==> src/rtl/nn_input_loader.sv <==
// nn_input_loader: serial fixed_point stream -> one NUM_INPUTS frame for the network.
// Optional partial-frame idle timeout when NN_LOADER_TIMEOUT_EN is defined.
// Ports:
//   clock, reset        : clock, synchronous active-high reset
//   in_valid/in_ready   : sample handshake; in_data sample, in_last end of frame
//   inputs[]            : assembled frame, index 0 = first sample
//   inputs_ready        : one-cycle start pulse to the network
//   outputs_ready       : network-done pulse, releases the frame
//   busy                : frame issued, network still running
//   frame_error         : one-cycle pulse on short/long/abandoned frame
//   frame_count         : frames issued since reset (wraps)
module nn_input_loader #(
    parameter int NUM_INPUTS     = 10,
    parameter int TIMEOUT_CYCLES = 1024,
    parameter int DATA_W         = 16
) (
    input  logic              clock,
    input  logic              reset,
    input  logic              in_valid,
    input  logic [DATA_W-1:0] in_data,
    input  logic              in_last,
    output logic              in_ready,
    output logic [DATA_W-1:0] inputs [NUM_INPUTS],
    output logic              inputs_ready,
    input  logic              outputs_ready,
    output logic              busy,
    output logic              frame_error,
    output logic [15:0]       frame_count
);

    localparam int CW = (NUM_INPUTS > 1) ? $clog2(NUM_INPUTS) : 1;

    typedef enum logic [1:0] {
        FILL,
        DROP,
        ISSUE,
        WAIT_NET
    } state_t;

    state_t        state;
    state_t        state_n;
    logic [CW-1:0] count;
    logic          beat;
    logic          fill_beat;
    logic          last_slot;

    assign beat      = in_valid && in_ready;
    assign fill_beat = beat && (state == FILL);
    assign last_slot = (count == CW'(NUM_INPUTS - 1));

`ifdef NN_LOADER_TIMEOUT_EN
    localparam int TW = (TIMEOUT_CYCLES > 1) ? $clog2(TIMEOUT_CYCLES) : 1;

    logic [TW-1:0] idle_cnt;
    logic          timeout;

    // Idle time only matters once a frame has started filling.
    assign timeout = (state == FILL) && (count != '0) && !beat
                  && (idle_cnt == TW'(TIMEOUT_CYCLES - 1));

    always_ff @(posedge clock) begin
        if (reset || state != FILL || count == '0 || beat || timeout)
            idle_cnt <= '0;
        else
            idle_cnt <= idle_cnt + TW'(1);
    end
`else
    logic unused_cfg;
    assign unused_cfg = ^TIMEOUT_CYCLES;
`endif

    always_ff @(posedge clock) begin
        if (reset)
            state <= FILL;
        else
            state <= state_n;
    end

    always_comb begin
        state_n = state;
        unique case (state)
            FILL:
                if (fill_beat && last_slot)
                    state_n = in_last ? ISSUE : DROP;
            DROP:
                if (beat && in_last)
                    state_n = FILL;
            ISSUE:
                state_n = WAIT_NET;
            WAIT_NET:
                if (outputs_ready)
                    state_n = FILL;
        endcase
    end

    always_comb begin
        in_ready = (state == FILL) || (state == DROP);
    end

    // Registered outputs are loaded from the next state so that
    // inputs_ready/busy line up with ISSUE/WAIT_NET exactly.
    always_ff @(posedge clock) begin
        if (reset) begin
            count        <= '0;
            inputs_ready <= 1'b0;
            busy         <= 1'b0;
            frame_error  <= 1'b0;
            frame_count  <= '0;
            for (int i = 0; i < NUM_INPUTS; i++)
                inputs[i] <= '0;
        end else begin
            inputs_ready <= (state_n == ISSUE);
            busy         <= (state_n == WAIT_NET);
            frame_error  <= 1'b0;
            if (state_n == ISSUE)
                frame_count <= frame_count + 16'd1;
            if (fill_beat) begin
                inputs[count] <= in_data;
                if (last_slot) begin
                    count       <= '0;
                    frame_error <= !in_last;
                end else if (in_last) begin
                    count       <= '0;
                    frame_error <= 1'b1;
                end else begin
                    count <= count + CW'(1);
                end
            end else if (state == WAIT_NET && outputs_ready) begin
                count <= '0;
            end
`ifdef NN_LOADER_TIMEOUT_EN
            else if (timeout) begin
                count       <= '0;
                frame_error <= 1'b1;
            end
`endif
        end
    end

endmodule
==> config.mk <==
export PLATFORM = asap7
export DESIGN_NAME = nn_input_loader
export DESIGN_NICKNAME = d
export VERILOG_FILES = /design/src/rtl/nn_input_loader.sv
export SDC_FILE = /design/constraint.sdc
export NUM_CORES = 1
export LEC_CHECK = 0
export ABC_AREA = 1
export BUFFER_PORTS_ARGS = -buffer_cell BUFx3_ASAP7_75t_R
export CORE_ASPECT_RATIO = 2
export CORE_UTILIZATION = 54
export CORNER = BC
export CTS_BUF_LIST = BUFx4_ASAP7_75t_R
export DETAILED_ROUTE_END_ITERATION = 8
export GPL_TIMING_DRIVEN = 0
export PLACE_DENSITY_LB_ADDON = 0.1
export SLEW_MARGIN = 20
export SYNTH_ARGS = -nofsm -noshare
export SYNTH_HDL_FRONTEND = slang
export SYNTH_SLANG_ARGS = --single-unit
==> constraint.sdc <==
# times in ps, capacitances in fF
create_clock -name clock -period 300 [get_ports clock]
set_input_delay 60 -clock clock [delete_from_list [all_inputs] [get_ports clock]]
set_output_delay 60 -clock clock [all_outputs]
set_load 0.5 [all_outputs]
# [After elaboration in Yosys (flattened, before gate mapping)]
# Index checks and enable logic that the tools add are counted.
# W data, S select, Z words.
[word_totals] output_inout_bits=180 reg_bits=185 in_bits=21 elab_cells=53
[classes] n_addsub=2 n_eq_ne=6 muxes=14 n_reduce_logical=11 n_lt_le_gt_ge=2 bitwise=2
[ops] operator="$bwmux W160" n=1
[ops] operator="$demux W16 S4" n=1
[ops] operator="$add A16 B1 Y16 const B" n=1
[ops] operator="$mux W16" n=1
[ops] operator="$mux W4" n=4
[ops] operator="$eq A2 B2 Y1 const B" n=4
[ops] operator="$mux W2" n=4
[ops] operator="$pmux W2 S4" n=1
[ops] operator="$logic_and A1 B1 Y1" n=6
[ops] operator="$ge A5 B5 Y1 const B" n=1
[ops] operator="$lt A5 B1 Y1 const B" n=1
[ops] operator="$not A4 Y5" n=1
[ops] operator="$add A4 B1 Y4 const B" n=1
[ops] operator="$eq A4 B4 Y1 const B" n=1
[ops] operator="$eq A2 B1 Y1 const B" n=1
[ops] operator="$logic_not A2 Y1" n=1
[ops] operator="$mux W1" n=2
[ops] operator="$reduce_bool A2 Y1" n=1
[ops] operator="$reduce_or A2 Y1" n=1
[ops] operator="$logic_not A1 Y1" n=1
[ops] operator="$logic_or A1 B1 Y1" n=1
[ops] operator="$not A1 Y1" n=1

# [Longest topological paths before layout]
# Gate-level depths: netlist of the first run.
[logic_depth] depth_word=8 ltp_mapped=9 ltp_nobuf=7

# [Worst setup path after synthesis of the first run]
# OpenSTA, ideal clock, no wires.
[synth_timing] path_kind="register -> register" start="register count[3]" end="register frame_count[2]" path_buffers=1 arrival_ps=175.1 setup_slack_ps=109.9 stages_incl_launch_ff=8 setup_ps=15.0 period_less_slack_ps=190.1 path_cell_list="DFFHQNx1 INVx1 NAND2x1 NOR2x1 NAND3x1 BUFx3 OA21x2 AND2x2"
[synth_via] elab_chain_len=5
[synth_lines] element="start, declared" line="42" text="logic [CW-1:0] count;"
[synth_lines] element="start signal, assigned" line="126" text="count <= count + CW'(1);"
[synth_lines] element="$eq A4 B4 Y1" line="49" text="assign last_slot = (count == CW'(NUM_INPUTS - 1));"
[synth_lines] element="$logic_and A1 B1 Y1" line="83" text="if (fill_beat && last_slot)"
[synth_lines] element="$mux W2" line="83"
[synth_lines] element="$pmux W2 S4" line="81" text="unique case (state)"
[synth_lines] element="$eq A2 B2 Y1" line="115" text="if (state_n == ISSUE)"
[synth_lines] element="end signal, assigned" line="116" text="frame_count <= frame_count + 16'd1;"
[synth_lines] element="end, declared" line="28" text="output logic [15:0] frame_count"
# No other way between the ends.
# A chain may end at the register's enable or synchronous reset.

# [Final worst setup path of the first run]
[layout_timing] start="register frame_count[8]" end="output port frame_count[8]"
# No word-level cell between the ends.

==> results of run 1 <==
[worst min-delay path: cells and delay by family]
kind	cells	cell delay, ps
compound gates	2	15
buf+inv	1	12
[worst max-delay path by stage]
stage                                      from                     endpoint  slack, ps  cells past startpoint
global route        frame_count[8]$_SDFFE_PP0P_               frame_count[8]         81                      2
global placement                       in_valid      inputs[86]$_SDFFE_PP0P_         79                      8
detailed placement                     in_valid      inputs[86]$_SDFFE_PP0P_         80                      8
finish              frame_count[8]$_SDFFE_PP0P_               frame_count[8]         92                      2
floorplan                 count[3]$_SDFFE_PP0P_  frame_count[2]$_SDFFE_PP0P_        110                      7
CTS                 frame_count[8]$_SDFFE_PP0P_               frame_count[8]         89                      2
[power groups by stage]
stage | combinational (uW) | sequential [uW] | clock [uW]
floorplan | 135 | 977 | 0
global placement | 186 | 977 | 0
detailed placement | 187 | 977 | 0
CTS | 187 | 939 | 500
global route | 194 | 939 | 528
finish | 187 | 939 | 497
[final cells by class]
cell class                      instances  area [um^2]
Buffer                                 99        8.077
Clock buffer                           20        2.041
Clock inverter                         10       0.6998
Fill cell                            1471        86.82
Inverter                              208        9.142
Multi-Input combinational cell        587        64.56
Sequential cell                       185        53.95
Tap cell                              164        4.782
Timing Repair Buffer                  199        17.41
[flip-flops by register name (all words and copies together) (netlist names)]
name,flops
inputs_ready,1
state,2
busy,1
frame_count,16
frame_error,1
count,4
inputs,160
[synth_stat cells]
master and n:
AND3x1 18, OA211x2 2, BUFx2 66, BUFx6f 2, NOR2x2 2, AOI21x1 137
OAI21x1 139, NOR2x1 50, NOR3x1 9, NAND2x2 5, INVx3 1, BUFx4f 7
AND2x2 6, DFFHQNx1 185, OA21x2 40, XOR2x2 3, NAND2x1 37, NAND3x1 1
AO21x1 9, NAND3x2 1, INVx1 206, OR4x1 113, BUFx4 2, AOI211x1 15
INVx2 1, BUFx3 21, BUFx5 1
[cell families (layout without fill, tap and decap cells)]
family          after synthesis  in the layout  share of synthesized area [%]
xor+xnor                      3              3                         0.3545
compound gates              342            342                          29.41
buf+inv                     307            536                          12.69
flops                       185            185                          39.75
simple gates                242            242                          17.80
[through the flow]
stage / setup WS (ps) / hold WS (ps) / cells / total power, uW
2_1_floorplan: 109.9 / 35.13 / 1079 / 1111
3_3_place_gp: 79.28 / 36.09 / 1442 / 1163
3_5_place_dp: 79.62 / 36.31 / 1442 / 1164
4_1_cts: 88.75 / 12.33 / 1472 / 1626
5_1_grt: 81.24 / 8.143 / 1472 / 1661
6_report: 91.83 / 14.79 / 1472 / 1623
[per-layer routing]
layer / track usage, % / up-vias
M1: - / 3988
M2: 24.55 / 5399
M3: 28.53 / 565
M4: 4.199 / 106
M5: 3.746 / 0
M6: 0 / 0
M7: 0 / -
==> flow_metrics.py, run 1 <==
metrics = {
    "outcome": {
        "outcome": "completed",
    },
    "detailed_routing": {
        "wl_per_cell_um": 2.242,
        "drt-total-wl_um": 3300,
        "routed_via_density": 6.833,
        "dr_wl_m4_um": 292,
        "firstDrtPassIters": 5,
        "drc_errors": 0,
        "drt_iter0_drc": 206,
        "top_layer": "M5",
        "wl_m2_um": 1102,
        "vias": 10058,
        "drtAntennaViolNets": 0,
        "m3_length_um": 1785,
    },
    "worst_setup_path": {
        "worstPathCellList": "INVx1, BUFx3",
        "worst_path_max_delay_cell": "DFFHQNx1",
        "cp_slowest_stage_delay_ps": 46,
        "critical_path_class": "flip-flop to output port",
        "reg2reg_slack_ps": 92,
        "r2r_cells": 6,
        "worstPathBufferInverterCount": 2,
        "r2r-start": "count[3]$_SDFFE_PP0P_",
        "crit_path_end_kind": "output port",
        "arrival_ps": 148,
        "reg2reg_to": "inputs[136]$_SDFFE_PP0P_",
        "start_kind": "flip-flop",
        "cp_top_family": "flip-flops",
        "critPathRequiredTime_ps": 240,
        "cp_max_fo": 5,
    },
    "power": {
        "p_per_area_nw_per_um2": 10100,
        "leakagePower_uw": 0.1031,
        "irDropWorstVdd_v": 0.006349,
        "switching_share_pct": 28.06,
        "pwr-share-clk_pct": 30.6,
        "p_seq_share_pct": 57.9,
        "comb_power_share_pct": 11.5,
        "switchingPower_uw": 455.4,
        "intPower_uw": 1168,
    },
    "worst_hold_path": {
        "hold_path_end": "inputs[17]$_SDFFE_PP0P_",
        "hold_path_depth": 3,
        "hp-class": "input port to flip-flop",
        "holdCritStartpoint": "in_data[1]",
    },
    "finish": {
        "final_util_pct": 64.92,
        "diodes": 0,
        "area_delta_synth_final_pct": 18.37,
        "final_common_cell": "BUFx3",
        "nets": 1318,
        "final_cell_mix": "BUFx3, INVx1, DFFHQNx1",
        "fin_area_um2": 160.7,
        "final_layout_size_suffix_gt1_share_pct": 29.74,
    },
    "logic_synthesis": {
        "yosysWarnings": 1,
        "synth.net_count": 1100,
        "avgSynthCellArea_um2": 0.1258,
        "synthDominantAreaCellType": "DFFHQNx1",
        "synth-seq-cells": 185,
        "yosys.area.top_type_share_pct": 39.75,
        "netlist_area_um2": 135.7,
        "synth.area.top_cells": "DFFHQNx1, OAI21x1, AOI21x1",
        "ys_types": 27,
        "syn_inst": 1079,
        "synth-seq-area-share_pct": 39.75,
    },
    "timing": {
        "skew_ps": 3.535,
        "slew_violations": 0,
        "relSlewSlack_pct": 78.87,
        "finalCriticalPeriod_ps": 208.2,
        "tns_ps": 0,
        "max_clock_freq_mhz": 4804,
        "setup_viol": 0,
        "tightest_slew_ps": 67.63,
        "hold_viol_final": 0,
        "period_share_pct": 69.39,
        "rsz0062_at_grt": "false",
    },
    "cts": {
        "cts_num_sinks": 185,
        "postCtsResizedCells": 0,
        "post-cts-setup-buffers": 0,
        "clock_latency_ps": 58,
        "cts_made_buffers": 17,
        "path_clk_slew_ps": 20,
        "ctsHoldBuffers": 0,
        "clock-root-buffer": "BUFx4",
        "cts_tree": "done",
        "htree_levels": 4,
        "clock_path_buffers": 2,
    },
    "floorplanning": {
        "num_rows": 82,
        "die_width_um": 13.21,
        "core_area_um2": 247.5,
        "ios": 201,
        "die_y_um": 24.42,
        "start_util_pct": 54.84,
        "die_area_um2": 322.6,
    },
    "grt": {
        "grt_pass1_wl_um": 5055,
        "grt_pass1_vias": 9541,
        "grt_overflow_total": 0,
        "grt_max_degree": 17,
        "grt_usage_pct": 12.62,
    },
    "placement": {
        "dpl_cell_area_um2": 157.9,
        "port_buffers": 199,
        "gp_congestion": 0.5671,
        "place_hpwl_um": 2594,
    },
    "flow_run": {
        "max-cap-violations": 0,
    },
}
Note: power is estimated with default switching activity, not from simulation.
==> inputs of run 2 (changes only) <==
Clock period 300 ps to 200 ps, I/O delays scaled along.
==> run 2 against run 1 <==
- combinational power increased by 58%
- sequential share of layout area shrank 0.44 points
- global-route usage up 0.11 points
- cell count grew 1.7%
- worst hold slack worse by 7.4 ps
- total power increased by 51%
- flip-flop and latch count did not move
- register-to-register slack worse by 86 ps
- critical endpoint is now inputs[140]$_SDFFE_PP0P_
==> flow_metrics.py, run 2 (synthesis gave the netlist of run 1 again) <==
metrics = {
    "worst_setup_path": {
        "critPathRequiredTime_ps": 248,
        "start_kind": "flip-flop",
        "critical_path_class": "flip-flop to flip-flop",
        "cp_max_fo": 10,
        "r2r-start": "state[0]$_SDFF_PP0_",
        "reg2reg_to": "inputs[140]$_SDFFE_PP0P_",
        "reg2reg_slack_ps": 6,
        "crit_path_end_kind": "flip-flop",
        "arrival_ps": 242,
        "r2r_cells": 7,
    },
    "finish": {
        "area_delta_synth_final_pct": 19.97,
        "largest_registers": "inputs x160, frame_count x16, count x4",
        "regMostFlops": "inputs",
        "fin_area_um2": 162.8,
        "final_common_cell": "BUFx3",
        "nets": 1343,
        "final_util_pct": 65.79,
        "final_layout_size_suffix_gt1_share_pct": 31.28,
        "final.fill_count": 1466,
        "largest_register_ffs": 160,
        "final_cell_mix": "BUFx3, INVx1, DFFHQNx1",
        "diodes": 0,
    },
    "cts": {
        "clock_path_buffers": 2,
        "clock-root-buffer": "BUFx4",
        "cts_tree": "done",
        "clock_latency_ps": 59,
        "cts_num_sinks": 185,
        "path_clk_slew_ps": 21,
        "cts_made_buffers": 17,
        "htree_levels": 4,
    },
    "placement": {
        "port_buffers": 199,
        "gp_congestion": 0.5671,
        "dpl_cell_area_um2": 157.9,
        "place_hpwl_um": 2594,
    },
    "detailed_routing": {
        "firstDrtPassIters": 3,
        "drt_iter0_drc": 170,
        "wl_per_cell_um": 2.227,
        "drtAntennaViolNets": 0,
        "dr_wl_m4_um": 292,
        "routed_via_density": 6.782,
        "drc_errors": 0,
        "wl_m2_um": 1112,
        "vias": 10152,
        "drt-total-wl_um": 3334,
        "m3_length_um": 1812,
    },
    "timing": {
        "skew_ps": 3.849,
        "period_share_pct": 96.89,
        "max_clock_freq_mhz": 5161,
        "tightest_slew_ps": 69.23,
        "slew_violations": 0,
        "setup_viol": 0,
        "fin_hold_ws_ps": 7.389,
        "relSlewSlack_pct": 78.37,
        "hold_viol_final": 0,
        "finalCriticalPeriod_ps": 193.8,
        "rsz0062_at_grt": "false",
    },
    "grt": {
        "grt_usage_pct": 12.73,
        "grt_max_degree": 17,
        "grt_pass1_vias": 9633,
        "grt_pass1_wl_um": 5103,
        "grt_overflow_total": 0,
    },
    "power": {
        "p_per_area_nw_per_um2": 15060,
        "irDropWorstVdd_v": 0.009528,
        "leakagePower_uw": 0.1047,
    },
    "floorplanning": {
        "start_util_pct": 54.84,
        "core_area_um2": 247.5,
        "ios": 201,
        "die_area_um2": 322.6,
        "num_rows": 82,
        "die_width_um": 13.21,
        "die_y_um": 24.42,
    },
    "worst_hold_path": {
        "holdCritStartpoint": "in_data[1]",
        "hold_path_depth": 4,
        "hp-class": "input port to flip-flop",
        "hold_path_end": "inputs[17]$_SDFFE_PP0P_",
    },
    "outcome": {
        "outcome": "completed",
    },
    "flow_run": {
        "max-cap-violations": 0,
    },
}
## run 2: changes by cell type in the layout (fill, tap and decap cells not counted), sizes merged
cell	change
BUF	+25
## run 2: report_power, final
part,total (uW),switching (uW),internal [uW],leakage (uW)
sequential,1410,4.40,1400,0.0305
clock,748,488,261,0.00198
combinational,296,198,97.5,0.0722
total,2450,690,1760,0.105
## run 2: critical path, stage by stage, from the launching register on
cell	delay [ps]
DFFHQNx1	50
INVx1	22
NOR2x2	18
NAND2x2	9
BUFx4f	19
BUFx3	23
OR4x1	28
AOI21x1	10
## run 2: routing by layer
metal,GRT usage (%),vias up,part of all wire [%]
M6,0,0,0
M4,4.187,102,8.8
M7,0,-,0
M1,-,4038,-
M2,24.79,5496,33
M3,28.86,516,54
M5,3.708,0,3.5
## run 2: worst max path at each step
stage / start / end / slack [ps] / cells after the start
2_1_floorplan: count[3]$_SDFFE_PP0P_ / frame_count[2]$_SDFFE_PP0P_ / 10 / 7
3_3_place_gp: count[3]$_SDFFE_PP0P_ / inputs[86]$_SDFFE_PP0P_ / -4 / 7
3_5_place_dp: count[3]$_SDFFE_PP0P_ / inputs[86]$_SDFFE_PP0P_ / -4 / 7
4_1_cts: count[3]$_SDFFE_PP0P_ / inputs[136]$_SDFFE_PP0P_ / -2 / 6
5_1_grt: state[0]$_SDFF_PP0_ / inputs[138]$_SDFFE_PP0P_ / 0.05 / 7
6_report: state[0]$_SDFF_PP0_ / inputs[140]$_SDFFE_PP0P_ / 6 / 7
## run 2: final cells by class
class	count	area, um^2	area share (%)
Buffer	99	8.165	5.014
Clock buffer	20	2.041	1.254
Clock inverter	10	0.6998	0.4298
Inverter	208	9.156	5.623
Multi-Input combinational cell	587	64.62	39.68
Sequential cell	185	53.96	33.14
Tap cell	164	4.782	2.937
Timing Repair Buffer	224	19.41	11.92
## run 2: what timing repair did
item / in CTS / in global routing
pin swaps: 2 / 2
resized for setup: 8 / 1
setup endpoints to repair: 88 / 81
hold endpoints to repair: 32 / 1
setup buffers: 3 / 5
hold buffers: 16 / 1
cloned: 0 / 0
## run 2: through the flow
stage | setup WS, ps | total power [uW] | TNS, ps | std cells
detailed placement | -4.314 | 1745 | -157.5 | 1442
finish | 6.225 | 2453 | 0 | 1497
global route | 0.04854 | 2507 | 0 | 1497
floorplan | 9.857 | 1667 | 0 | 1079
global placement | -3.958 | 1744 | -102.1 | 1442
CTS | -1.957 | 2451 | -6.805 | 1491
==> inputs of run 3 (changes only) <==
Settings changed: GPL_TIMING_DRIVEN 0 to not set, PLACE_DENSITY set to 0.79, PLACE_DENSITY_LB_ADDON 0.1 to not set.
==> run 3 against run 2 <==
- first-iteration DRC count up 11%
- worst setup slack worse by 5.5 ps
- global-route usage down 0.76 points
- wire length down 5.3%
- register-to-register slack worse by 5 ps
- clock skew up 0.67 ps
- count of clock-buffer cells in the layout down 2
- total power about the same
- final area down 1.1%
- highest routed layer unchanged
- sequential share of layout area up 0.36 points
==> flow_metrics.py, run 3 (synthesis gave the netlist of run 1 again) <==
metrics = {
    "outcome": {
        "outcome": "completed",
    },
    "timing": {
        "max_clock_freq_mhz": 5019,
        "skew_ps": 4.515,
        "period_share_pct": 99.62,
        "fin_hold_ws_ps": 6.720,
        "tightest_slew_ps": 164.0,
        "hold_viol_final": 0,
        "tns_ps": 0,
        "setup_viol": 0,
        "finalCriticalPeriod_ps": 199.2,
        "slew_violations": 0,
        "relSlewSlack_pct": 48.75,
        "rsz0062_at_grt": "true",
    },
    "floorplanning": {
        "die_y_um": 24.42,
        "die_width_um": 13.21,
        "start_util_pct": 54.84,
        "core_area_um2": 247.5,
        "ios": 201,
        "die_area_um2": 322.6,
        "num_rows": 82,
    },
    "detailed_routing": {
        "drtAntennaViolNets": 0,
        "wl_m2_um": 1080,
        "firstDrtPassIters": 4,
        "drc_errors": 0,
        "vias": 10116,
        "wl_per_cell_um": 2.173,
        "dr_wl_m4_um": 261,
        "m3_length_um": 1686,
        "drt_iter0_drc": 188,
        "routed_via_density": 6.962,
        "drt-total-wl_um": 3158,
    },
    "finish": {
        "final_common_cell": "BUFx3",
        "area_delta_synth_final_pct": 18.68,
        "final_layout_size_suffix_gt1_share_pct": 29.25,
        "seqCellArea_um2": 53.96,
        "multi_input_area_um2": 64.79,
        "fin_area_um2": 161.1,
        "largest_register_ffs": 160,
        "diodes": 0,
        "largest_registers": "inputs x160, frame_count x16, count x4",
        "regMostFlops": "inputs",
        "final.fill_count": 1305,
        "nets": 1297,
        "final_util_pct": 65.09,
        "final_cell_mix": "BUFx3, INVx1, DFFHQNx1",
    },
    "power": {
        "p_seq_share_pct": 57.4,
        "p_per_area_nw_per_um2": 15230,
        "pwr-share-clk_pct": 31.1,
        "p_total_uw": 2454,
        "switching_share_pct": 28.86,
        "comb_power_share_pct": 11.5,
        "leakagePower_uw": 0.1049,
        "irDropWorstVdd_v": 0.01075,
        "switchingPower_uw": 708.3,
        "intPower_uw": 1745,
    },
    "cts": {
        "clock_latency_ps": 60,
        "clock-root-buffer": "BUFx4",
        "clock_path_buffers": 2,
        "htree_levels": 4,
        "cts_tree": "done",
        "path_clk_slew_ps": 21,
        "cts_made_buffers": 17,
        "cts_num_sinks": 185,
    },
    "grt": {
        "grt_usage_pct": 11.97,
        "grt_pass1_wl_um": 4873,
        "grt_overflow_total": 0,
        "grt_pass1_vias": 9217,
        "grt_max_degree": 66,
    },
    "worst_hold_path": {
        "hp-class": "input port to flip-flop",
    },
    "worst_setup_path": {
        "crit_path_end_kind": "flip-flop",
        "cp_max_fo": 64,
        "critPathRequiredTime_ps": 246,
        "critical_path_class": "flip-flop to flip-flop",
        "start_kind": "flip-flop",
        "arrival_ps": 245,
    },
    "placement": {
        "dpl_cell_area_um2": 156.2,
        "gp_congestion": 0.5477,
        "place_hpwl_um": 2301,
        "port_buffers": 200,
    },
    "flow_run": {
        "max-cap-violations": 0,
    },
}
==> run 3: metal layers <==
layer | share of wire [%] | vias to the layer above | GRT usage, %
M2 | 34 | 5502 | 24.54
M5 | 4.1 | 0 | 4.301
M6 | 0 | 0 | 0
M3 | 53 | 552 | 25.91
M7 | 0 | - | 0
M4 | 8.3 | 114 | 3.405
M1 | - | 3948 | -
==> run 3: worst paths after layout <==
| check | startpoint | endpoint | slack [ps] | cells after the start |
|---|---|---|---|---|
| worst min-delay path | in_data[15] | inputs[31]$_SDFFE_PP0P_ | 7 | 4 |
| worst max-delay path | count[0]$_SDFFE_PP0P_ | inputs[75]$_SDFFE_PP0P_ | 0.8 | 5 |
| worst min register to register | inputs[28]$_SDFFE_PP0P_ | inputs[28]$_SDFFE_PP0P_ | 36 | 1 |
| worst max register to register | count[0]$_SDFFE_PP0P_ | inputs[75]$_SDFFE_PP0P_ | 0.8 | 5 |
==> run 3: power groups by stage <==
stage / combinational (uW) / clock, uW / sequential [uW]
finish: 282 / 763 / 1410
global placement: 268 / 0 / 1470
floorplan: 202 / 0 / 1460
detailed placement: 269 / 0 / 1470
CTS: 278 / 765 / 1410
global route: 294 / 803 / 1410
==> run 3: repair_timing <==
item | CTS | global route
hold buffers | 18 | 0
setup buffers | 0 | 4
gates resized for setup | 0 | 2
endpoints found under the hold margin | 34 | 0
endpoints found under the setup margin | 0 | 47
==> run 3: worst max-delay path, stage by stage (launching register included) <==
cell and delay (ps):
DFFHQNx1 52, INVx1 21, NAND2x2 10, BUFx6f 24
OR4x1 38, AOI21x1 9
==> run 3: cell type report <==
cell class	count	share of cell area, %
Clock buffer	18	1.140
Clock inverter	14	0.6426
Inverter	208	5.693
Multi-Input combinational cell	587	40.22
Sequential cell	185	33.50
Tap cell	164	2.969
Timing Repair Buffer	277	15.83
==> run 3: metrics by stage <==
step           cells  setup WS [ps]
2_1_floorplan   1079          9.857
3_3_place_gp    1398          9.477
3_5_place_dp    1398          5.182
4_1_cts         1448          6.327
5_1_grt         1453         0.3888
6_report        1453         0.7627
